## config.mk

```make
export PLATFORM = asap7
export DESIGN_NAME = rf_write_arbiter_flat
export DESIGN_NICKNAME = d
export VERILOG_FILES = /design/src/rtl/rf_write_arbiter_if.sv /design/src/rtl/rf_write_arbiter.sv /design/src/flat_wrapper.sv
export SDC_FILE = /design/constraint.sdc
export NUM_CORES = 1
export LEC_CHECK = 0
export ABC_AREA = 1
export ABC_CLOCK_PERIOD_IN_PS = 690
export CAP_MARGIN = 10
export CORE_MARGIN = 1.2
export CORE_UTILIZATION = 55
export CORNER = TC
export DETAILED_ROUTE_END_ITERATION = 10
export DONT_BUFFER_PORTS = 1
export PLACE_DENSITY_LB_ADDON = 0.08
export SLEW_MARGIN = 20
export SYNTH_ARGS = -nofsm -noshare
export SYNTH_HDL_FRONTEND = slang
export SYNTH_SLANG_ARGS = --single-unit
export TNS_END_PERCENT = 5
```

## constraint.sdc

```tcl
# times in ps, capacitances in fF
create_clock -name clk -period 690 [get_ports clk]
set_clock_uncertainty 15 [all_clocks]
set_input_delay 34.5 -clock clk [delete_from_list [all_inputs] [get_ports clk]]
set_output_delay 34.5 -clock clk [all_outputs]
set_load 1 [all_outputs]
```

## src/rtl/rf_write_arbiter_if.sv

```systemverilog
// Signal bundle between the WB stage, multi-cycle unit, issue stage and the
// register-file write arbiter. The arbiter takes the slave side.
interface rf_write_arbiter_if;
    logic        wb_valid;
    logic [4:0]  wb_rd;
    logic [31:0] wb_data;

    logic        mc_valid;
    logic [4:0]  mc_rd;
    logic [31:0] mc_data;
    logic        mc_ready;

    logic [4:0]  iss_ra;
    logic [4:0]  iss_rb;
    logic [4:0]  iss_rd;
    logic        iss_ra_use;
    logic        iss_rb_use;
    logic        iss_rd_use;
    logic        iss_long;
    logic        iss_valid;
    logic        issue_stall;
    logic        pipe_stall;

    logic [4:0]  RW;
    logic [31:0] PW;
    logic        LE;
    logic [31:0] pend;

    modport master (
        output wb_valid, wb_rd, wb_data,
        output mc_valid, mc_rd, mc_data,
        output iss_ra, iss_rb, iss_rd, iss_ra_use, iss_rb_use, iss_rd_use,
        output iss_long, iss_valid,
        input  mc_ready, issue_stall, pipe_stall, RW, PW, LE, pend
    );

    modport slave (
        input  wb_valid, wb_rd, wb_data,
        input  mc_valid, mc_rd, mc_data,
        input  iss_ra, iss_rb, iss_rd, iss_ra_use, iss_rb_use, iss_rd_use,
        input  iss_long, iss_valid,
        output mc_ready, issue_stall, pipe_stall, RW, PW, LE, pend
    );
endinterface

```

## src/rtl/rf_write_arbiter.sv

```systemverilog
// Register-file write-port arbiter (WB over multi-cycle) with a pending-write
// scoreboard and starvation guard. Define RF_ARB_PERF_EN for conflict_cnt.
module rf_write_arbiter #(
    parameter int STARVE_LIMIT = 4,
    parameter int PERF_W       = 16
) (
    input  logic                 clk,
    input  logic                 rst_n,
    rf_write_arbiter_if.slave    bus
`ifdef RF_ARB_PERF_EN
    ,
    output logic [PERF_W-1:0]    conflict_cnt
`endif
);

    typedef enum logic {ARB, FORCE} state_t;

    localparam logic [4:0] LIMIT = 5'(STARVE_LIMIT);

    state_t      state_q, state_nxt;
    logic [4:0]  rw_q;
    logic [31:0] pw_q;
    logic        le_q;
    logic [31:0] pend_q, pend_nxt;
    logic [3:0]  wait_q, wait_nxt;
    logic [4:0]  wait_inc;

    logic        wb_win, mc_win, refused, reserve, stall;
    logic [4:0]  win_rd;
    logic [31:0] win_data;

    assign wb_win   = bus.wb_valid;
    assign mc_win   = bus.mc_valid & ~bus.wb_valid;
    assign refused  = bus.mc_valid & bus.wb_valid;
    assign win_rd   = wb_win ? bus.wb_rd   : bus.mc_rd;
    assign win_data = wb_win ? bus.wb_data : bus.mc_data;

    // Checked against the current scoreboard: a register retiring this cycle still stalls.
    assign stall = bus.iss_valid &
                   ((bus.iss_ra_use & pend_q[bus.iss_ra]) |
                    (bus.iss_rb_use & pend_q[bus.iss_rb]) |
                    (bus.iss_rd_use & pend_q[bus.iss_rd]));

    assign reserve = bus.iss_valid & bus.iss_long & bus.iss_rd_use & ~stall &
                     (bus.iss_rd != 5'd0);

    assign bus.mc_ready    = mc_win;
    assign bus.issue_stall = stall;
    assign bus.pipe_stall  = (state_q == FORCE);
    assign bus.RW          = rw_q;
    assign bus.PW          = pw_q;
    assign bus.LE          = le_q;
    assign bus.pend        = pend_q;

    always_comb begin
        pend_nxt = pend_q;
        if (mc_win)  pend_nxt[bus.mc_rd]  = 1'b0;
        if (reserve) pend_nxt[bus.iss_rd] = 1'b1;
        pend_nxt[0] = 1'b0;
    end

    always_comb begin
        wait_inc = {1'b0, wait_q} + 5'd1;
        if (!refused)              wait_nxt = '0;
        else if (wait_q == 4'hf)   wait_nxt = wait_q;
        else                       wait_nxt = wait_inc[3:0];
    end

    // FORCE is left once the multi-cycle request is either granted or withdrawn.
    always_comb begin
        state_nxt = state_q;
        case (state_q)
            ARB:     if (refused && wait_inc >= LIMIT) state_nxt = FORCE;
            FORCE:   if (!refused)                     state_nxt = ARB;
            default: state_nxt = ARB;
        endcase
    end

    always_ff @(posedge clk or negedge rst_n) begin
        if (!rst_n) begin
            state_q <= ARB;
            wait_q  <= '0;
            pend_q  <= '0;
        end else begin
            state_q <= state_nxt;
            wait_q  <= wait_nxt;
            pend_q  <= pend_nxt;
        end
    end

    // R0 writes are accepted by the handshake but leave the port outputs untouched.
    always_ff @(posedge clk or negedge rst_n) begin
        if (!rst_n) begin
            rw_q <= '0;
            pw_q <= '0;
            le_q <= 1'b0;
        end else if ((wb_win | mc_win) && win_rd != 5'd0) begin
            rw_q <= win_rd;
            pw_q <= win_data;
            le_q <= 1'b1;
        end else begin
            le_q <= 1'b0;
        end
    end

`ifdef RF_ARB_PERF_EN
    localparam logic [PERF_W-1:0] PERF_ONE = PERF_W'(1);

    always_ff @(posedge clk or negedge rst_n) begin
        if (!rst_n)
            conflict_cnt <= '0;
        else if (refused && conflict_cnt != '1)
            conflict_cnt <= conflict_cnt + PERF_ONE;
    end
`endif

endmodule

```

## src/flat_wrapper.sv

```systemverilog
// flat-port wrapper written by rule: the top's interface ports become plain ports
module rf_write_arbiter_flat 
#(
    parameter int STARVE_LIMIT = 4,
    parameter int PERF_W       = 16
)
  (clk, rst_n, bus_wb_valid, bus_wb_rd, bus_wb_data, bus_mc_valid, bus_mc_rd, bus_mc_data, bus_iss_ra, bus_iss_rb, bus_iss_rd, bus_iss_ra_use, bus_iss_rb_use, bus_iss_rd_use, bus_iss_long, bus_iss_valid, bus_mc_ready, bus_issue_stall, bus_pipe_stall, bus_RW, bus_PW, bus_LE, bus_pend);
  rf_write_arbiter_if bus_i ();
  input  logic clk;
  input  logic rst_n;
  input wire logic [$bits(bus_i.wb_valid)-1:0] bus_wb_valid;
  input wire logic [$bits(bus_i.wb_rd)-1:0] bus_wb_rd;
  input wire logic [$bits(bus_i.wb_data)-1:0] bus_wb_data;
  input wire logic [$bits(bus_i.mc_valid)-1:0] bus_mc_valid;
  input wire logic [$bits(bus_i.mc_rd)-1:0] bus_mc_rd;
  input wire logic [$bits(bus_i.mc_data)-1:0] bus_mc_data;
  input wire logic [$bits(bus_i.iss_ra)-1:0] bus_iss_ra;
  input wire logic [$bits(bus_i.iss_rb)-1:0] bus_iss_rb;
  input wire logic [$bits(bus_i.iss_rd)-1:0] bus_iss_rd;
  input wire logic [$bits(bus_i.iss_ra_use)-1:0] bus_iss_ra_use;
  input wire logic [$bits(bus_i.iss_rb_use)-1:0] bus_iss_rb_use;
  input wire logic [$bits(bus_i.iss_rd_use)-1:0] bus_iss_rd_use;
  input wire logic [$bits(bus_i.iss_long)-1:0] bus_iss_long;
  input wire logic [$bits(bus_i.iss_valid)-1:0] bus_iss_valid;
  output wire logic [$bits(bus_i.mc_ready)-1:0] bus_mc_ready;
  output wire logic [$bits(bus_i.issue_stall)-1:0] bus_issue_stall;
  output wire logic [$bits(bus_i.pipe_stall)-1:0] bus_pipe_stall;
  output wire logic [$bits(bus_i.RW)-1:0] bus_RW;
  output wire logic [$bits(bus_i.PW)-1:0] bus_PW;
  output wire logic [$bits(bus_i.LE)-1:0] bus_LE;
  output wire logic [$bits(bus_i.pend)-1:0] bus_pend;
  assign bus_i.wb_valid = bus_wb_valid;
  assign bus_i.wb_rd = bus_wb_rd;
  assign bus_i.wb_data = bus_wb_data;
  assign bus_i.mc_valid = bus_mc_valid;
  assign bus_i.mc_rd = bus_mc_rd;
  assign bus_i.mc_data = bus_mc_data;
  assign bus_i.iss_ra = bus_iss_ra;
  assign bus_i.iss_rb = bus_iss_rb;
  assign bus_i.iss_rd = bus_iss_rd;
  assign bus_i.iss_ra_use = bus_iss_ra_use;
  assign bus_i.iss_rb_use = bus_iss_rb_use;
  assign bus_i.iss_rd_use = bus_iss_rd_use;
  assign bus_i.iss_long = bus_iss_long;
  assign bus_i.iss_valid = bus_iss_valid;
  assign bus_mc_ready = bus_i.mc_ready;
  assign bus_issue_stall = bus_i.issue_stall;
  assign bus_pipe_stall = bus_i.pipe_stall;
  assign bus_RW = bus_i.RW;
  assign bus_PW = bus_i.PW;
  assign bus_LE = bus_i.LE;
  assign bus_pend = bus_i.pend;
  rf_write_arbiter #(.STARVE_LIMIT(STARVE_LIMIT), .PERF_W(PERF_W)) u_core (.clk(clk), .rst_n(rst_n), .bus(bus_i));
endmodule
```

==> summary by stage, run 1 <==
Detailed routing
The first routing iteration left 137 violations. The remaining antenna violation count is 0. For this run, the detailed router's first-pass iteration total came to 4. After detailed routing, the number of vias per cell comes to 7.047. The routed design has 1.976 mm of wire. After detailed routing, the wire length on M2 is 659 microns.

The total length of routed M3 wires is 930 microns. The detailed router placed 6448 vias in this run. Dividing the detail-routed wire length by the instance count gives 2.160 microns. The M4 wire length is 305 microns.

After detailed routing, the number of remaining DRC violations is 0.

Power
The clock share of power is 22.8%. Internal power comes to 0.2183 mW. The analysis attributes to net switching a power of around 0.14 mW. The leakage power total is 60.54 nW. The portion of total power attributed to sequential cells is about two fifths.

IR analysis of the VDD net gives a maximum drop of 1232 uV. The switching share of power is 38.99%. For this design the ratio of total power to cell area is around 3900 nW/um^2. The combinational share of power is 35.4%.

Setup path
The startpoint identified for the worst register-to-register timing path is u_core.bus.pend[20]. In this run the worst path has a maximum fanout of 31. In this run the register-to-register setup slack is slightly above 300 ps. Counting cells, the worst reg-to-reg path comes to 12. The critical register-to-register path endpoint is u_core.bus.pend[21].

The worst setup path is captured at a flop. The data arrival time at the worst-slack endpoint is 431 ps. For the worst setup path, the data required time is 736 ps. The critical path in this run is classified as reg2reg. The end point of the critical path is u_core.bus.pend[21]. STA classifies the critical path startpoint as a flop. The worst setup path startpoint is u_core.bus.pend[20].

Logic synthesis
After Yosys synthesis, full adders, half adders and majority gates account for 0% of the synthesized area. The top cell type by area accounts for 34.52% of the synthesized area. The predominant post-synthesis flop cell is DFFASRHQNx1_ASAP7_75t_R.

The average cell area after synthesis is 0.1200 sq um. The number of synthesized register bits is 74. The gate count of the mapped netlist is 677. The synthesized netlist devotes 29.09% of its cell area to compound gates.

By area, the combinational part of the netlist is dominated by compound AO/OA/AOI/OAI gates. After synthesis, the share of flip-flops with an asynchronous set or reset is 100.0%. The largest total area in the synthesized netlist belongs to DFFASRHQNx1_ASAP7_75t_R.

The number of warning messages in the yosys log is 1. In the synthesized netlist, the cells that appear most often are 111 x AO21x1_ASAP7_75t_R, 94 x INVx1_ASAP7_75t_R, 77 x AND2x2_ASAP7_75t_R. The cell area after synthesis is 81.25 sq um.

After Yosys synthesis, and, or, nand and nor cells account for 24.85% of the synthesized area. The most common cell in the synthesized netlist is AO21x1_ASAP7_75t_R. The netlist uses 29 different library cells.

The share of the synthesized netlist area taken by xor and xnor gates is 0.1974%. The portion of the post-synthesis area used by sequential elements is 34.52%. After synthesis, the cell types taking the most area are DFFASRHQNx1_ASAP7_75t_R 35%, AO21x1_ASAP7_75t_R 12%, OAI21x1_ASAP7_75t_R 9.6%.

Floorplanning
The number of placed I/O pins is 171. The floorplan die height is between 10 and 15 microns. Measured along the x axis, the die boundary spans 14.55 microns. The core region is 143.7 sq um. The die covers 211.8 sq um. The site row count is 44. The initial core utilization is 56.54%.

STA
For the pin with the worst max-slew slack, the measured transition is about 180 ps. Headroom to the max-slew limit came out at 45.11%. The count of endpoints failing setup in the final report is 0. The post-route fraction of the period consumed by the critical path is between 50% and 60%. The number of pins exceeding their max-slew limit in the final report was 0. The count of endpoints failing hold in the final timing report was 0. The achievable clock frequency is between 2000 and 3000 MHz.

In the final timing run, aggregate negative setup slack is 0 ps. Setup repair after global routing left no endpoint under its margin. The worst-case setup margin in the final layout is 305.1 ps.

The worst path in the final design needs a cycle of 384.9 ps, including I/O delays and setup.

Clock tree
The insertion delay of the later-clocked pin in the worst-skew pair is 65 ps. In this run, CTS created clock tree buffers numbering 9. The clock tree buffer depth is 2. The clock net sink count is between 70 and 80. After clock tree synthesis, the clock-pin slew on the worst setup and hold paths is around 26 ps. The clock root buffer master is BUFx4_ASAP7_75t_R.

In this run the number of H-tree levels came out at 3. The CTS tree is built.

Global routing
The total congestion overflow is 0. The first-pass GRT wire length is 3.099 mm. The via count of the first global-routing pass is between 6000 and 7000.

Entering global routing, the biggest net connects 75 pins. The total global routing track utilization is 11.51%.

Place
In this run the cell area measured after placement is 82.74 sq um. Detailed placement finished with a half-perimeter wire length of 1.439 mm. The count of buffers from port buffering is 0.

The post-placement worst setup slack is 332.6 ps. The congestion estimate from routability-driven global placement came to 0.5857.

Outcome
The run finished with clean final reports.

Worst hold path
The tightest min-delay check is of the in2reg type.

Cells and area
0 antenna diodes ended up in the layout. At the end of the flow, the number of nets in the layout was 920. Relative to the synthesized area, the layout overhead comes to 12.97%. After routing the design area is between 90 and 100 sq um.

The share of the core filled with cells is 63.88%. The share of layout cells above drive strength 1 is between 20% and 30%.

Job
Across the run, the number of max-cap violations was 0.
[sequential cells by signal, summed over array words and instances (netlist names)]
name,flops
u_core.bus.LE,1
u_core.bus.PW,32
u_core.bus.RW,5
u_core.bus.pend,31
u_core.bus.pipe_stall,1
u_core.wait_q,4
[through the flow]
stage                     power [mW]  hold slack (ps)  instances
after detailed placement      0.2627           0.6610        800
final                         0.3578            1.474        915
after global routing          0.3720           0.2858        915
after CTS                     0.3589           0.6240        915
after floorplan               0.2583           -1.663        750
after global placement        0.2605           0.1850        800
[routing by layer]
layer	share of wire, %	global-route usage, %	vias to the layer above
M1	-	-	2401
M2	33	24.09	3437
M3	47	22.45	519
M4	15	6.322	91
M5	4.0	3.534	0
M6	0	0	0
M7	0	0	-
[power groups by stage]
stage	clock, mW	sequential (mW)	combinational, mW
global route	0.0873	0.151	0.134
floorplan	0	0.148	0.110
global placement	0	0.152	0.109
detailed placement	0	0.152	0.110
finish	0.0817	0.150	0.127
CTS	0.0832	0.149	0.127
[how the worst min path moves through the flow]
stage                  startpoint                   to  slack [ps]  depth (start not counted)
floorplan                   rst_n        u_core.bus.LE          -2                          0
global placement            rst_n  u_core.bus.pend[30]         0.2                          0
detailed placement          rst_n  u_core.bus.pend[28]         0.7                          0
CTS                 bus_iss_rd[4]  u_core.bus.pend[22]         0.6                          4
global route        bus_iss_rd[4]  u_core.bus.pend[23]         0.3                          4
finish               bus_mc_rd[3]  u_core.bus.pend[29]           1                          3
[cell usage in the layout (no fill, tap or decap), types with 4 or more instances in the layout]
master,instances
BUFx4_ASAP7_75t_R,9
AO21x1_ASAP7_75t_R,111
AOI21x1_ASAP7_75t_R,47
NAND2x1_ASAP7_75t_R,42
INVx1_ASAP7_75t_R,94
NOR2x1_ASAP7_75t_R,48
AND3x1_ASAP7_75t_R,13
AND2x2_ASAP7_75t_R,77
BUFx2_ASAP7_75t_R,98
OR3x1_ASAP7_75t_R,42
TIEHIx1_ASAP7_75t_R,74
DFFASRHQNx1_ASAP7_75t_R,74
OAI21x1_ASAP7_75t_R,67
INVx5_ASAP7_75t_R,4
[worst max-delay path: stages, from the launching register on]
cell                     delay, ps
DFFASRHQNx1_ASAP7_75t_R         72
INVx1_ASAP7_75t_R               31
OA21x2_ASAP7_75t_R              32
OAI21x1_ASAP7_75t_R             11
NAND2x1_ASAP7_75t_R             16
NAND2x1_ASAP7_75t_R             11
NAND2x1_ASAP7_75t_R             14
NAND2x1_ASAP7_75t_R             11
NAND2x1_ASAP7_75t_R             12
OAI21x1_ASAP7_75t_R             17
NAND2x2_ASAP7_75t_R             80
OAI21x1_ASAP7_75t_R             23
BUFx2_ASAP7_75t_R               26
[cell families (layout without fill, tap and decap cells)]
logic type	count (synthesis)	count (layout)
AO/OA/AOI/OAI	231	231
XOR/XNOR	1	1
buffers and inverters	141	218
flip-flops	74	74
other	2	75
AND/OR/NAND/NOR	228	228
[layout make-up]
type	instances	area (sq um)
Fill cell	805	51.90
Multi-Input combinational cell	460	43.99
Sequential cell	74	28.05
Timing Repair Buffer	102	7.684
Inverter	100	4.593
Tie cell	75	3.281
Tap cell	88	2.566
Clock buffer	11	1.166
Clock inverter	5	0.4666
[what timing repair did]
item                                    CTS  global route
endpoints found under the setup margin    0             0
hold buffers                             99             0
hold endpoints to repair                147             0
setup buffers                             0             0
(Power assumes the default switching activity.)
==> run 2: changes to the inputs <==
ABC_AREA = 0   (was 1)
ABC_CLOCK_PERIOD_IN_PS = 355   (was 690)
clock period = 355 ps   (was 690 ps; I/O delays follow)
==> run 2 against run 1 <==
  * The run now ends with setup timing unresolved
  * Global-route usage up 1.1 points
  * Core utilization up 8.4 points
  * Final area up 7.6%
  * Combinational power up 130%
  * Sequential power up 95%
  * Worst hold slack better by 1.2 ps
  * Wire length up 17%
  * Via count up 15%
==> summary by stage, run 2 <==
Logic synthesis
In the post-synthesis netlist, the biggest area contributors are DFFASRHQNx1_ASAP7_75t_R 36%, OA211x2_ASAP7_75t_R 12%, AOI21x1_ASAP7_75t_R 10%. The share of synthesized cell area in full adder, half adder and majority cells is 0%. The share of flip-flops with an asynchronous set or reset after synthesis is 100.0%. The gate count of the mapped netlist is 629. After synthesis, the largest family of logic cells by area is compound AO/OA/AOI/OAI gates. The area fraction in and, or, nand and nor cells after synthesis is 20.01%. The synthesized netlist occupies a cell area of around 77 sq um. After synthesis, the most frequently instantiated cells are 126 x INVx1_ASAP7_75t_R, 79 x NAND2x1_ASAP7_75t_R, 76 x OA211x2_ASAP7_75t_R.

DFFASRHQNx1_ASAP7_75t_R takes more of the synthesized area than any other cell. After synthesis, the mean cell area works out to about 0.12 sq um. In the synthesized netlist the dominant register cell turns out to be DFFASRHQNx1_ASAP7_75t_R. Of the post-synthesis cell area, the dominant cell type holds 36.43%. The compound-cell area share of the yosys netlist is 31.69%. The most used standard cell by instance count after synthesis is INVx1_ASAP7_75t_R. The share of the synthesized netlist area taken by xor and xnor gates is 0%. The number of warning messages in the yosys log is 1.

After synthesis, the netlist uses 33 different library cells. The number of synthesized register bits is 74. The portion of the post-synthesis area used by sequential elements is 36.43%.

Floorplanning
The initial core utilization is 56.35%. The die span in x is 14.23 microns. The core region area is 136.7 sq um. In this run the core area contains 43 standard-cell rows. Pin placement for this block handled 171 I/O pins. The die is 14.23 microns tall. The die covers roughly 200 sq um.

Detailed routing
The total via count in the routed design is 7391. The number of remaining DRC errors is 0. The average wire per cell in the routed design is about 2.3 microns.

The count of nets left with antenna violations once routing finished came out at 0. The detail-routed via count per cell is 7.391. The detailed router finished its first iteration with 146 violations. Before antenna repair, the detailed router went through 4 iterations.

The routed design has 2.312 mm of wire.

STA
In the final timing run, aggregate negative setup slack is -60.41 ps. The count of endpoints failing setup in the final report is 18. The worst slew margin relative to its limit is 35.12%. The routed design could run at a clock period as short as 373.8 ps. The count of endpoints failing hold in the final timing report was 0. Static timing analysis puts the maximum clock frequency at roughly 2700 MHz. Setup repair after global routing could not meet its margin everywhere. At the pin with the least slew margin, the transition time is roughly 210 ps.

The number of pins exceeding their max-slew limit in the final report was 0. Once routing completed, OpenROAD measured the worst setup slack at -18.82 ps. The post-route fraction of the period consumed by the critical path is 105.3%.

Worst hold path
The min-delay analysis places its worst path in the category in2reg. The worst hold path was traced through 4 stages.

Global routing
The maximum number of pins on one net before global-route repair is between 70 and 80. The total global routing track utilization is 12.65%. The first global-routing pass estimated 3.220 mm of wire. The via count of the first global-routing pass is 6514.

The total congestion overflow is 0.

Clock tree
TritonCTS built the clock tree. In this run, CTS created clock tree buffers numbering 9. The clock tree synthesis step divided the H-tree into 3 levels. The insertion delay of the later-clocked pin in the worst-skew pair is roughly 64 ps. Clock-pin slew was measured on the worst setup and hold paths at roughly 22 ps. No sink is reached through more buffers than the 2 on the longest clock path. For this design, the sink count on the clock tree is 74. Clock tree synthesis selected as its root buffer the cell BUFx4_ASAP7_75t_R.

Setup path
In this run the worst path has a maximum fanout of 5. The data required time of the worst path is 322 ps. The register-to-register path setup slack is -4 ps. The endpoint type of the worst setup path is an output pin. The worst setup path category is reg2out. The sort of element at the start of the critical path is a flop. The depth of the most critical reg-to-reg path is 9. Data on the critical path arrives at its endpoint at between 300 and 400 ps.

Job
The max capacitance violation total is 0.

Power
The leakage power total is 68.00 nW. The worst-case vdd ir drop is 3378 uV. Dividing total power by cell area gives a power density of 7458 nW/um^2.

Cells and area
The library cell used most frequently in the layout, excluding fill and tap cells, is BUFx2_ASAP7_75t_R. The growth of design area from synthesis to finish is 28.23%. The register with the most flip-flops in the layout has 32 of them. The count of antenna diodes in the layout is 0.

The library cells used most frequently in the layout, excluding fill and tap cells, are 207 x BUFx2_ASAP7_75t_R, 123 x INVx1_ASAP7_75t_R, 79 x NAND2x1_ASAP7_75t_R, 76 x OA211x2_ASAP7_75t_R. The share of layout cells above drive strength 1 is a little over two fifths. Once layout is done, the placed cells without fillers occupy 98.75 sq um. The number of nets in the layout is between 1000 and 1500.

Outcome
The run finished, with violations left. The final reports fail on setup timing.

Place
The post-place instance area is 80.67 sq um. The half-perimeter wire length after detailed placement is 1.443 mm. Buffers placed on the I/O ports in this run total 0. The routability congestion estimate is 0.5975.
## run 2: changes by cell type after synthesis, sizes merged, moves of 35 or more
cell	delta
NOR2	-43
NAND2	+35
AO21	-70
OA211	+75
AND2	-59
OAI21	-61
AND3	+37
## run 2: final timing paths
kind / from / end
worst min register to register: u_core.bus.RW[3] / u_core.bus.RW[3]
worst max register to register: u_core.bus.pend[30] / u_core.bus.pend[24]
worst min-delay path: bus_iss_rd[4] / u_core.bus.pend[16]
min in group asynchronous: rst_n / u_core.bus.pend[18]
max in group asynchronous: rst_n / u_core.bus.RW[3]
worst max-delay path: u_core.bus.pend[31] / bus_issue_stall
## run 2: logic make-up (layout without fill, tap and decap cells)
group,after synthesis,after routing
AOI/OAI and AO/OA,215,215
other,2,75
buffers and inverters,165,377
and+or+nand+nor,173,173
DFF,74,74
## run 2: power by group
group | total [mW] | leakage (nW) | switching, mW | internal, mW
combinational | 0.286 | 52.7 | 0.136 | 0.150
sequential | 0.293 | 13.5 | 0.0401 | 0.253
clock | 0.158 | 1.84 | 0.0857 | 0.0721
total | 0.737 | 68.0 | 0.262 | 0.475
## run 2: cell type report
| type | instances | area, sq um |
|---|---|---|
| fill | 698 | 37.92 |
| timing repair buffer | 236 | 17.92 |
| clock inverter | 2 | 0.1458 |
| multi-input combinational | 388 | 39.88 |
| tap | 86 | 2.508 |
| tie | 75 | 3.281 |
| inverter | 126 | 5.555 |
| sequential | 74 | 28.05 |
| clock buffer | 13 | 1.414 |
## run 2: stage by stage
stage	util (%)	std cells	worst slack (ps)	power [mW]	hold WS, ps
floorplan	-	702	34.11	0.4790	-18.41
global placement	59.03	766	18.82	0.5011	-16.99
detailed placement	59.03	766	15.36	0.5041	-17.28
CTS	69.65	952	-17.31	0.7135	-32.41
global route	72.25	1000	-28.18	0.7564	0.4604
finish	72.25	1000	-18.82	0.7365	2.672
## run 2: routing by layer
metal	wire length (microns)	track usage, %
M6	1	0
M3	1165	26.59
M5	81	3.512
M7	0	0
M2	653	24.95
M4	410	6.778
## run 2: what timing repair did
action                     in CTS  in global routing
setup buffers                  11                  1
hold endpoints to repair      147                 66
setup endpoints to repair       1                 30
pin swaps                       5                  4
hold buffers                  160                 47
## run 2: critical path, cell delays in order (launching register included)
cell and delay, ps:
DFFASRHQNx1_ASAP7_75t_R 83, NAND2x1_ASAP7_75t_R 23, OA211x2_ASAP7_75t_R 29, OA211x2_ASAP7_75t_R 27, NOR3x1_ASAP7_75t_R 14, AO221x1_ASAP7_75t_R 32, OA211x2_ASAP7_75t_R 40, BUFx6f_ASAP7_75t_R 21
NOR2x2_ASAP7_75t_R 9
==> run 3: changes to the inputs <==
CELL_PAD_IN_SITES_DETAIL_PLACEMENT = 0   (was unset)
CELL_PAD_IN_SITES_GLOBAL_PLACEMENT = 1   (was unset)
CORE_UTILIZATION = 49   (was 55)
==> run 3 against run 2 <==
  * Sequential cell count is the same
  * Largest power group unchanged
  * Register-to-register slack better by 5 ps
  * Worst hold slack improved by 0.25 ps
  * First-iteration DRC count up 38%
  * Critical endpoint unchanged
  * Wire length decreased by 2.1%
  * Sequential share of layout area about the same
  * The run still ends with setup timing unresolved
==> summary by stage, run 3 (synthesis results as in run 2) <==
Outcome
The run finished, with violations left. The final reports fail on setup timing.

Clock tree
The H-tree was split into 3 levels. The clock tree buffer depth is 2. Clock latency on the worst-skew pair, taken at its later pin, is 63 ps.

The clock root buffer master is BUFx4_ASAP7_75t_R. The number of buffers added by the clock tree synthesis step is 9. The clock net sink count is 74. TritonCTS built the clock tree. Clock-pin slew was measured on the worst setup and hold paths at between 20 and 25 ps.

Cells and area
The top cell types in the final layout, fill and taps aside, are 205 x BUFx2_ASAP7_75t_R, 125 x INVx1_ASAP7_75t_R, 79 x NAND2x1_ASAP7_75t_R, 76 x OA211x2_ASAP7_75t_R. The repair_antennas step left the layout with diodes totalling 0. The most common cell after layout, fill and taps aside is BUFx2_ASAP7_75t_R. The share of layout cells above drive strength 1 is a little over two fifths.

Measured on the finished design, the core utilization comes to between 60% and 70%. From synthesis to final layout, the design area changed by 28.32%. Counting the fill cells in the layout gives 800. The number of nets in the layout is 1002.

The register with the most flip-flops in the layout has 32 of them.

Setup path
Tracing the worst setup path back leads to its startpoint at u_core.bus.pend[11]. The worst setup path category is reg2out. The data arrival time at the worst-slack endpoint is roughly 320 ps. Setup slack on the worst reg-to-reg path comes out at 0.7 ps. The sort of element at the start of the critical path is a flop.

The worst register-to-register path begins at u_core.bus.pend[19]. The depth of the most critical reg-to-reg path is 9. Data on the critical path is required at its endpoint by 322 ps. In this run the critical register-to-register path is captured at u_core.bus.pend[4].

The endpoint type of the worst setup path is an output pin. In this run the worst path has a maximum fanout of 4. The end point of the critical path is bus_issue_stall.

Detailed routing
Wire segments on M4 add up to about 340 microns in the final route. Summed over all nets, wire length on M3 after detailed routing comes to 1.120 mm. After detailed routing, the wire length on M2 is 718 microns.

The number of remaining DRC errors is 0. The total via count in the routed design is 7186. The number of DRC markers after the initial detailed-route iteration is 202.

The average wire per cell in the routed design is ~2.3 microns. Once detail routing completed, the nets flagged for antenna violations numbered 0. The routed design has between 2 and 2.5 mm of wire. The detail-routed via count per cell is between 7 and 8. The first detailed-routing pass took 4 iterations.

STA
The achievable clock frequency is 2796 MHz. The minimum clock period after layout is 357.7 ps. The worst slew margin relative to its limit is 38.13%. The transition time of the tightest slew-check pin is 198.0 ps. The post-route fraction of the period consumed by the critical path is 100.7%. Setup repair after global routing could not meet its margin everywhere. The number of pins exceeding their max-slew limit in the final report is 0. Once routing completed, OpenROAD measured the worst setup slack at -2.662 ps.

After routing, the total negative slack on setup checks comes to -2.662 ps. Setup violations remaining at the end of the flow were counted as 1. The count of endpoints failing hold in the final timing report is 0.

Floorplanning
The core region area is 151.6 sq um. In this run the horizontal extent of the chip is 14.94 microns. In this run the core area contains 45 standard-cell rows. The initial utilization of the core area, before any placement, comes to 50.81%. The floorplan die height is 14.94 microns.

The number of placed I/O pins is 171. The die covers 223.1 sq um.

Global routing
Global routing used around 11% of the available tracks. Global routing finished with a remaining overflow of 0. Entering global routing, the biggest net connects 75 pins.

The via count of the first global-routing pass is around 6300. The first global-routing pass estimated approximately 3.3 mm of wire.

Power
For this design the static power due to leakage is 68.19 nW. Overall power consumption after layout is estimated at between 0.7 and 0.8 mW. Power spread over the standard cell area amounts to 7656 nW/um^2.

The worst-case vdd ir drop is 2368 uV.

Worst hold path
The worst hold path belongs to the class in2reg.

Job
Across the run, the number of max-cap violations was 0.

Place
The routability congestion estimate is 0.5951. After legalization and detailed placement, the total HPWL measured around 1.5 mm. Port buffering added 0 buffers.
[run 3: cell types whose count changed in the layout (fill, tap and decap cells not counted), moves of 2 or more]
cell	before	now
INVx2_ASAP7_75t_R	3	1
BUFx10_ASAP7_75t_R	0	4
BUFx3_ASAP7_75t_R	27	22
BUFx2_ASAP7_75t_R	207	205
BUFx8_ASAP7_75t_R	4	2
INVx1_ASAP7_75t_R	123	125
[run 3: power breakdown]
| part | switching (mW) | total, mW | internal (mW) |
|---|---|---|---|
| Combinational | 0.133 | 0.280 | 0.147 |
| Clock | 0.0884 | 0.186 | 0.0976 |
| Sequential | 0.0379 | 0.291 | 0.253 |
| Total | 0.259 | 0.757 | 0.497 |
[run 3: how the worst min path moves through the flow]
stage	startpoint	end	slack (ps)	cells past startpoint
6_report	bus_mc_valid	u_core.wait_q[0]	3	5
4_1_cts	bus_wb_rd[2]	u_core.bus.RW[2]	-34	2
3_5_place_dp	rst_n	u_core.bus.PW[22]	-17	0
2_1_floorplan	rst_n	u_core.bus.LE	-18	0
3_3_place_gp	rst_n	u_core.bus.PW[22]	-17	0
5_1_grt	bus_iss_rd[4]	u_core.bus.pend[16]	0.8	4
[run 3: repair_timing]
action,in CTS,in global routing
hold endpoints to repair,148,66
hold buffers,159,47
setup buffers,5,0
pin swaps,1,0
endpoints found under the setup margin,1,31
[run 3: routing by layer]
layer / part of all wire, % / vias to the layer above / GRT usage [%]
M7: 0 / - / 0
M6: 0 / 0 / 0
M5: 4.0 / 0 / 4.079
M4: 15 / 97 / 5.750
M3: 49 / 636 / 22.88
M2: 32 / 3868 / 22.83
M1: - / 2585 / -
[run 3: final cells by class]
class	instances	area, sq um	area share [%]
sequential	74	28.05	28.39
timing repair buffer	230	17.55	17.76
clock buffer	14	1.808	1.829
inverter	126	5.526	5.592
clock inverter	2	0.1604	0.1623
tap	90	2.624	2.656
tie	75	3.281	3.320
multi-input combinational	388	39.82	40.29
[run 3: worst max-delay path, stage by stage (launching register included)]
cell and delay [ps]:
DFFASRHQNx1_ASAP7_75t_R 76, AND2x4_ASAP7_75t_R 28, AO21x1_ASAP7_75t_R 22, OA211x2_ASAP7_75t_R 32, AO21x1_ASAP7_75t_R 21, AO221x1_ASAP7_75t_R 29, OA211x2_ASAP7_75t_R 40, NOR2x1_ASAP7_75t_R 13
[run 3: through the flow]
| stage | instance area, sq um | hold WS, ps | setup slack [ps] | std cells |
|---|---|---|---|---|
| finish | 98.82 | 2.926 | -2.662 | 999 |
| detailed placement | 81.02 | -16.78 | 16.73 | 772 |
| global placement | 81.02 | -16.89 | 19.12 | 772 |
| CTS | 95.34 | -34.06 | -5.035 | 952 |
| floorplan | 80.20 | -18.41 | 34.11 | 702 |
| global route | 98.82 | 0.8469 | -14.43 | 999 |
